`src/rtl/series_exp_controller_pkg.sv`:
```
// Shared definitions for the e^x series controller: state encodings, fixed-point
// constants, the reciprocal LUT generator and the saturating 32-bit adder.
package series_pkg;

   typedef logic [2:0] state_t;

   localparam state_t ST_IDLE = 3'd0;
   localparam state_t ST_MX   = 3'd1;
   localparam state_t ST_MC   = 3'd2;
   localparam state_t ST_ACC  = 3'd3;
   localparam state_t ST_DONE = 3'd4;

   localparam int DEFAULT_FRAC_BITS = 16;
   localparam logic signed [31:0] ONE = 32'sd1 <<< DEFAULT_FRAC_BITS;

   localparam logic signed [31:0] SAT_MAX = 32'sh7FFF_FFFF;
   localparam logic signed [31:0] SAT_MIN = 32'sh8000_0000;

   typedef struct packed {
      logic signed [31:0] value;
      logic               sat;
   } sat_add_t;

   // 1.0 in a Q(32-frac_bits).frac_bits format.
   function automatic logic signed [31:0] one_fixed(input int frac_bits);
      return 32'sd1 <<< frac_bits;
   endfunction

   // Round-to-nearest of 2^frac_bits / n; entry 0 is unused and reads as zero.
   function automatic logic signed [31:0] inv_lut(input int frac_bits, input logic [3:0] n);
      logic [63:0] num;
      logic [63:0] den;
      logic [63:0] quo;
      if (n == 4'd0) begin
         return '0;
      end
      den = {60'd0, n};
      num = (64'd1 << frac_bits) + (den >> 1);
      quo = num / den;
      return quo[31:0];
   endfunction

   function automatic sat_add_t sat_add(input logic signed [31:0] a, input logic signed [31:0] b);
      logic signed [32:0] s;
      sat_add_t           r;
      s     = {a[31], a} + {b[31], b};
      r.sat = (s[32] != s[31]);
      if (!r.sat) begin
         r.value = s[31:0];
      end else if (s[32]) begin
         r.value = SAT_MIN;
      end else begin
         r.value = SAT_MAX;
      end
      return r;
   endfunction

endpackage

```
`src/rtl/series_exp_controller_if.sv`:
```
// Operand-in / result-out handshake bundle for the series controller.
interface series_exp_controller_if;
   logic               in_valid;
   logic               in_ready;
   logic signed [31:0] x;
   logic               out_valid;
   logic               out_ready;
   logic signed [31:0] result;
   logic               overflow;

   modport master (
      output in_valid, x, out_ready,
      input  in_ready, out_valid, result, overflow
   );

   modport slave (
      input  in_valid, x, out_ready,
      output in_ready, out_valid, result, overflow
   );
endinterface

```
`src/rtl/series_exp_controller_mul_stage.sv`:
```
// Registered signed fixed-point multiply: full product, arithmetic shift by
// FRAC_BITS, saturate to 32 bits; the overflow strobe is aligned with q.
module series_mul_stage #(
   parameter int FRAC_BITS = 16
) (
   input  logic               clk,
   input  logic               reset,
   input  logic signed [31:0] a,
   input  logic signed [31:0] b,
   output logic signed [31:0] q,
   output logic               ovf
);
   import series_pkg::*;

   logic signed [63:0] prod;
   logic signed [63:0] shifted;
   logic signed [31:0] q_next;
   logic               ovf_next;
   logic               fits;

   always_comb begin
      // Low 64 bits of the product are sign-agnostic once operands are sign-extended.
      prod     = {{32{a[31]}}, a} * {{32{b[31]}}, b};
      shifted  = prod >>> FRAC_BITS;
      fits     = (&shifted[63:31]) || (~|shifted[63:31]);
      ovf_next = !fits;
      if (fits) begin
         q_next = shifted[31:0];
      end else if (shifted[63]) begin
         q_next = SAT_MIN;
      end else begin
         q_next = SAT_MAX;
      end
   end

   always_ff @(posedge clk) begin
      if (reset) begin
         q   <= '0;
         ovf <= 1'b0;
      end else begin
         q   <= q_next;
         ovf <= ovf_next;
      end
   end

endmodule

```
`src/rtl/series_exp_controller.sv`:
```
// Sequences the truncated e^x series over one shared multiply stage:
// term_n = (term_{n-1} * x) * (1/n), summed with sticky overflow tracking.
module series_exp_controller
   import series_pkg::*;
#(
   parameter int NUM_TERMS = 8,
   parameter int FRAC_BITS = 16
) (
   input logic                    clk,
   input logic                    reset,
   series_exp_controller_if.slave bus
);

   localparam logic [3:0]         LAST_N    = 4'(NUM_TERMS);
   localparam logic signed [31:0] ONE_FIXED = one_fixed(FRAC_BITS);

   state_t             state_reg, state_next;
   logic signed [31:0] x_reg, x_next;
   logic signed [31:0] term_reg, term_next;
   logic signed [31:0] sum_reg, sum_next;
   logic [3:0]         n_reg, n_next;
   logic               ovf_reg, ovf_next;

   logic signed [31:0] mul_a, mul_b;
   logic signed [31:0] stage_q;
   logic               stage_ovf;
   sat_add_t           acc;

   logic signed [31:0] inv_table [16];

   genvar gi;
   generate
      for (gi = 0; gi < 16; gi++) begin : g_inv
         assign inv_table[gi] = inv_lut(FRAC_BITS, 4'(gi));
      end
   endgenerate

   series_mul_stage #(
      .FRAC_BITS(FRAC_BITS)
   ) u_mul (
      .clk  (clk),
      .reset(reset),
      .a    (mul_a),
      .b    (mul_b),
      .q    (stage_q),
      .ovf  (stage_ovf)
   );

   always_comb begin
      acc        = sat_add(sum_reg, stage_q);
      state_next = state_reg;
      x_next     = x_reg;
      term_next  = term_reg;
      sum_next   = sum_reg;
      n_next     = n_reg;
      ovf_next   = ovf_reg;
      mul_a      = '0;
      mul_b      = '0;

      case (state_reg)
         ST_IDLE: begin
            if (bus.in_valid) begin
               x_next     = bus.x;
               term_next  = ONE_FIXED;
               sum_next   = ONE_FIXED;
               n_next     = 4'd1;
               ovf_next   = 1'b0;
               state_next = ST_MX;
            end
         end
         ST_MX: begin
            mul_a      = term_reg;
            mul_b      = x_reg;
            state_next = ST_MC;
         end
         ST_MC: begin
            // stage_q now holds term*x; its strobe reports that product's saturation.
            mul_a      = stage_q;
            mul_b      = inv_table[n_reg];
            ovf_next   = ovf_reg | stage_ovf;
            state_next = ST_ACC;
         end
         ST_ACC: begin
            term_next = stage_q;
            sum_next  = acc.value;
            ovf_next  = ovf_reg | stage_ovf | acc.sat;
            if (n_reg == LAST_N) begin
               state_next = ST_DONE;
            end else begin
               n_next     = n_reg + 4'd1;
               state_next = ST_MX;
            end
         end
         ST_DONE: begin
            if (bus.out_ready) begin
               state_next = ST_IDLE;
            end
         end
         default: begin
            state_next = ST_IDLE;
         end
      endcase
   end

   always_ff @(posedge clk) begin
      if (reset) begin
         state_reg <= ST_IDLE;
         x_reg     <= '0;
         term_reg  <= '0;
         sum_reg   <= '0;
         n_reg     <= '0;
         ovf_reg   <= 1'b0;
      end else begin
         state_reg <= state_next;
         x_reg     <= x_next;
         term_reg  <= term_next;
         sum_reg   <= sum_next;
         n_reg     <= n_next;
         ovf_reg   <= ovf_next;
      end
   end

   // Outputs are gated by DONE so they read as zero outside a valid result.
   assign bus.in_ready  = (state_reg == ST_IDLE);
   assign bus.out_valid = (state_reg == ST_DONE);
   assign bus.result    = (state_reg == ST_DONE) ? sum_reg : '0;
   assign bus.overflow  = (state_reg == ST_DONE) && ovf_reg;

endmodule

```
`src/flat_wrapper.sv`:
```
// flat-port wrapper written by rule: the top's interface ports become plain ports
module series_exp_controller_flat import series_pkg::*;
#(
   parameter int NUM_TERMS = 8,
   parameter int FRAC_BITS = 16
)
  (clk, reset, bus_in_valid, bus_x, bus_out_ready, bus_in_ready, bus_out_valid, bus_result, bus_overflow);
  series_exp_controller_if bus_i ();
  input logic clk;
  input logic reset;
  input wire logic [$bits(bus_i.in_valid)-1:0] bus_in_valid;
  input wire logic [$bits(bus_i.x)-1:0] bus_x;
  input wire logic [$bits(bus_i.out_ready)-1:0] bus_out_ready;
  output wire logic [$bits(bus_i.in_ready)-1:0] bus_in_ready;
  output wire logic [$bits(bus_i.out_valid)-1:0] bus_out_valid;
  output wire logic [$bits(bus_i.result)-1:0] bus_result;
  output wire logic [$bits(bus_i.overflow)-1:0] bus_overflow;
  assign bus_i.in_valid = bus_in_valid;
  assign bus_i.x = bus_x;
  assign bus_i.out_ready = bus_out_ready;
  assign bus_in_ready = bus_i.in_ready;
  assign bus_out_valid = bus_i.out_valid;
  assign bus_result = bus_i.result;
  assign bus_overflow = bus_i.overflow;
  series_exp_controller #(.NUM_TERMS(NUM_TERMS), .FRAC_BITS(FRAC_BITS)) u_core (.clk(clk), .reset(reset), .bus(bus_i));
endmodule
```
`config.mk`:
```
export PLATFORM = asap7
export DESIGN_NAME = series_exp_controller_flat
export DESIGN_NICKNAME = d
export VERILOG_FILES = /design/src/rtl/series_exp_controller_pkg.sv /design/src/rtl/series_exp_controller_if.sv /design/src/rtl/series_exp_controller_mul_stage.sv /design/src/rtl/series_exp_controller.sv /design/src/flat_wrapper.sv
export SDC_FILE = /design/constraint.sdc
export NUM_CORES = 2
export LEC_CHECK = 0
export BUFFER_PORTS_ARGS = -buffer_cell BUFx2_ASAP7_75t_R
export CAP_MARGIN = 20
export CORE_ASPECT_RATIO = 0.7
export CORE_UTILIZATION = 34
export CORNER = BC
export DETAILED_ROUTE_END_ITERATION = 12
export GPL_ROUTABILITY_DRIVEN = 1
export HOLD_SLACK_MARGIN = 10.0
export PLACE_DENSITY_LB_ADDON = 0.25
export REMOVE_ABC_BUFFERS = 1
export SYNTH_ARGS = -nofsm -noshare
export SYNTH_HDL_FRONTEND = slang
export SYNTH_HIERARCHICAL = 1
export SYNTH_MINIMUM_KEEP_SIZE = 0
export SYNTH_SLANG_ARGS = --single-unit
```
`constraint.sdc`:
```
# times in ps, capacitances in fF
create_clock -name clk -period 1155 [get_ports clk]
set_input_delay 231 -clock clk [delete_from_list [all_inputs] [get_ports clk]]
set_output_delay 231 -clock clk [all_outputs]
set_load 2 [all_outputs]
```
==> impl_metrics.py <==
metrics = {
    "synth": {
        "synthCells": 6359,
        "syn-cell-area_um2": 659,
        "yosysSeqAreaShare": 0.0606,
        "netlist_top_cells_area": "FAx1 (32%), AND2x2 (14%), INVx1 (13%), DFFHQNx1 (6.1%), XNOR2x2 (5.5%)",
        "synth.top_cell.area_share": 0.317,
        "synth.largest_area_cell": "FAx1",
        "syn_avg_cell_area_um2": 0.104,
        "yosys.cell_types.count": 48,
        "async_reset_ff_frac": 0,
        "synth_warnings": 34,
        "synth_ff_type": "DFFHQNx1",
        "synth-seq-cells": 137,
    },
    "clock_network": {
        "clk_pin_slew_ps": 12,
        "cts_made_buffers": 17,
        "h-tree-depth": 4,
        "cts_tree": "built",
        "clockBufferDepth": 2,
        "hold_buffers": 0,
        "clockRootBuffer": "BUFx16f",
        "clk_latency_ps": 61,
        "cts_sinks": 137,
    },
    "setup_path": {
        "end_kind": "flop",
        "arrival_ps": 1165,
        "crit_fanout": 16,
        "crit_buf_inv": 9,
        "crit_type": "reg2reg",
        "crit_required_ps": 1200,
        "path_delay_family": "adder cells",
        "setup.worst_path.start_class": "flop",
        "cp_slowest_cell": "FAx1",
        "rr_startpoint": "u_core/n_reg[0]",
        "cpPeakStageDelay_ps": 111,
        "startpoint": "u_core/n_reg[0]",
    },
    "layout": {
        "fillers": 9769,
        "area_growth_pct": 3.55,
        "mostFrequentLayoutCell": "INVx1",
        "fin_cells": 6733,
        "final_cell_mix": "INVx1 (2033), FAx1 (1025), AND2x2 (1024)",
        "nets": 7371,
        "diodes": 0,
        "drive_above_1_share": 0.345,
    },
    "global_routing": {
        "grt_max_degree": 58,
        "grt-ovfl-total": 0,
        "grt_first_pass_wirelength_um": 26400,
        "gr-usage-all-layers": 0.100,
        "grt_pass1_vias": 43200,
    },
    "placed_design": {
        "gp_congestion": 0.607,
        "hpwlAfterDp_um": 15000,
        "io_buffers": 70,
        "place_inst": 6649,
    },
    "power_and_ir_drop": {
        "peakVddDrop_mv": 1.86,
        "power.static_leakage_nw": 562,
        "p_seq_frac": 0.228,
        "p_int_w": 0.000597,
        "p_clk_frac": 0.350,
        "powerDensity_nw_per_um2": 1430,
        "combPwrFrac": 0.421,
        "p_sw_w": 0.000378,
        "switching_share": 0.387,
    },
    "timing": {
        "clock_skew_ps": 13.7,
        "totalNegativeSetupSlack_ps": 0,
        "post-route-period-util": 0.970,
        "rsz0062_at_grt": "no",
        "clock.fmax_ghz": 0.893,
        "max_slew_margin": 0.358,
        "hold_violations": 0,
        "slew_viol_final": 0,
        "min_period_ps": 1120,
        "tightest_slew_ps": 205,
        "report.final.setup_viol": 0,
    },
    "die": {
        "dieArea_um2": 2120,
        "start_util": 0.341,
        "die_w_um": 54.6,
        "core_area_um2": 1930,
        "die_h_um": 38.8,
        "ios": 71,
        "core.rowCount": 136,
    },
    "drt": {
        "detail_route.drc_violations": 0,
        "drtIter0Drc": 1150,
        "firstDrtPassIters": 4,
        "wl_per_cell_um": 2.62,
        "vias": 47600,
        "ant_nets": 0,
        "drt-total-wl_um": 17700,
        "post_drt_via_cell_ratio": 7.07,
    },
    "run_status": {
        "status": "complete, no violations",
    },
    "min_path": {
        "hold_class": "reg2reg",
        "hold_path.startpoint": "u_core/term_reg[3]",
    },
    "flow_run": {
        "cap_violations": 0,
    },
}
[per-layer routing]
layer | routed length [µm] | share of wire | global-route usage | vias to the layer above
M1 | - | - | - | 15800
M2 | 7560 | 0.43 | 0.277 | 28300
M3 | 7250 | 0.41 | 0.165 | 3304
M4 | 2720 | 0.15 | 0.0507 | 144
M5 | 138 | 0.0078 | 0.00667 | 2
M6 | 2 | 0.00011 | 0 | 0
M7 | 0 | 0 | 0 | -
[power groups by stage]
stage | Sequential (W) | Clock (W) | Combinational (W)
after detailed placement | 0.000228 | 0 | 0.000397
after floorplan | 0.000225 | 0 | 0.000318
after global placement | 0.000228 | 0 | 0.000396
final | 0.000223 | 0.000342 | 0.000411
after global routing | 0.000224 | 0.000352 | 0.000428
after CTS | 0.000222 | 0.000345 | 0.000398
[final timing paths]
check | end | slack [ps] | cells past startpoint
hold / removal | u_core/term_reg[3] | 45 | 2
setup / recovery | u_core/u_mul/q[20] | 35 | 36
hold reg to reg | u_core/term_reg[3] | 45 | 2
setup reg to reg | u_core/u_mul/q[20] | 35 | 36
[what timing repair did]
item | in CTS | in global routing
pin swaps | 2 | 25
endpoints found under the setup margin | 31 | 32
cloned | 0 | 2
endpoints found under the hold margin | 0 | 0
resized for setup | 0 | 15
setup buffers | 4 | 46
[worst reg2reg max path: cells and delay by family, from the launching register on]
kind                       cells  stage delay (ps)
and+or+nand+nor                9              252
xor gates and xnor gates       1               20
adders and majority gates      9              378
buffers and inverters          9              186
DFF                            1               71
AOI/OAI and AO/OA              8              198
[cells by family (layout without fill, tap and decap cells)]
logic type               count (synthesis)  after routing  share of synthesized area
AO/OA/AOI/OAI                          562            563                     0.0963
XOR/XNOR                               361            361                     0.0880
flip-flops                             137            137                     0.0606
buffers and inverters                 2367           2329                      0.173
adder cells (fa/ha/maj)               1161           1161                      0.344
AND/OR/NAND/NOR                       1771           1772                      0.238
[area by class of cell]
| cell class | count | area [µm²] | area share |
|---|---|---|---|
| tap | 410 | 12.0 | 0.0175 |
| sequential | 137 | 40.0 | 0.0585 |
| multi-input combinational | 3857 | 507 | 0.742 |
| inverter | 2033 | 88.9 | 0.130 |
| timing repair buffer | 264 | 23.6 | 0.0345 |
| clock buffer | 19 | 8.19 | 0.0120 |
| clock inverter | 13 | 3.40 | 0.00497 |
[cell usage after synthesis (4+ instances only)]
cell type,instances
FAx1,1025
AND5x1,8
AND4x1,21
NAND2x1,268
NOR2x1,142
OR2x2,82
NOR3x1,6
AO32x1,20
AO22x1,31
XOR2x2,128
BUFx2,324
OAI21x1,41
OAI22x1,25
NAND3x1,10
AOI21x1,35
OR4x1,12
AO31x2,4
OA21x2,167
OR3x1,72
AND2x2,1024
XNOR2x1,7
XNOR2x2,225
INVx1,2033
OA211x2,79
AOI211x1,4
AO21x1,115
AO221x1,19
AND3x1,119
OA222x2,7
OA31x2,5
BUFx6f,5
MAJx2,136
DFFHQNx1,137
[stage by stage]
step	instance area (µm²)	worst slack [ps]	power (W)	util	hold slack (ps)
6_report	683	35.0	0.000976	0.354	44.9
5_1_grt	683	0.140	0.00100	0.354	46.5
4_1_cts	677	1.51	0.000965	0.351	45.2
3_5_place_dp	665	-8.81	0.000625	0.345	44.8
2_1_floorplan	635	-104	0.000544	-	43.2
3_3_place_gp	665	-0.416	0.000624	0.345	44.3
Note: power is estimated with default switching activity, not from simulation.
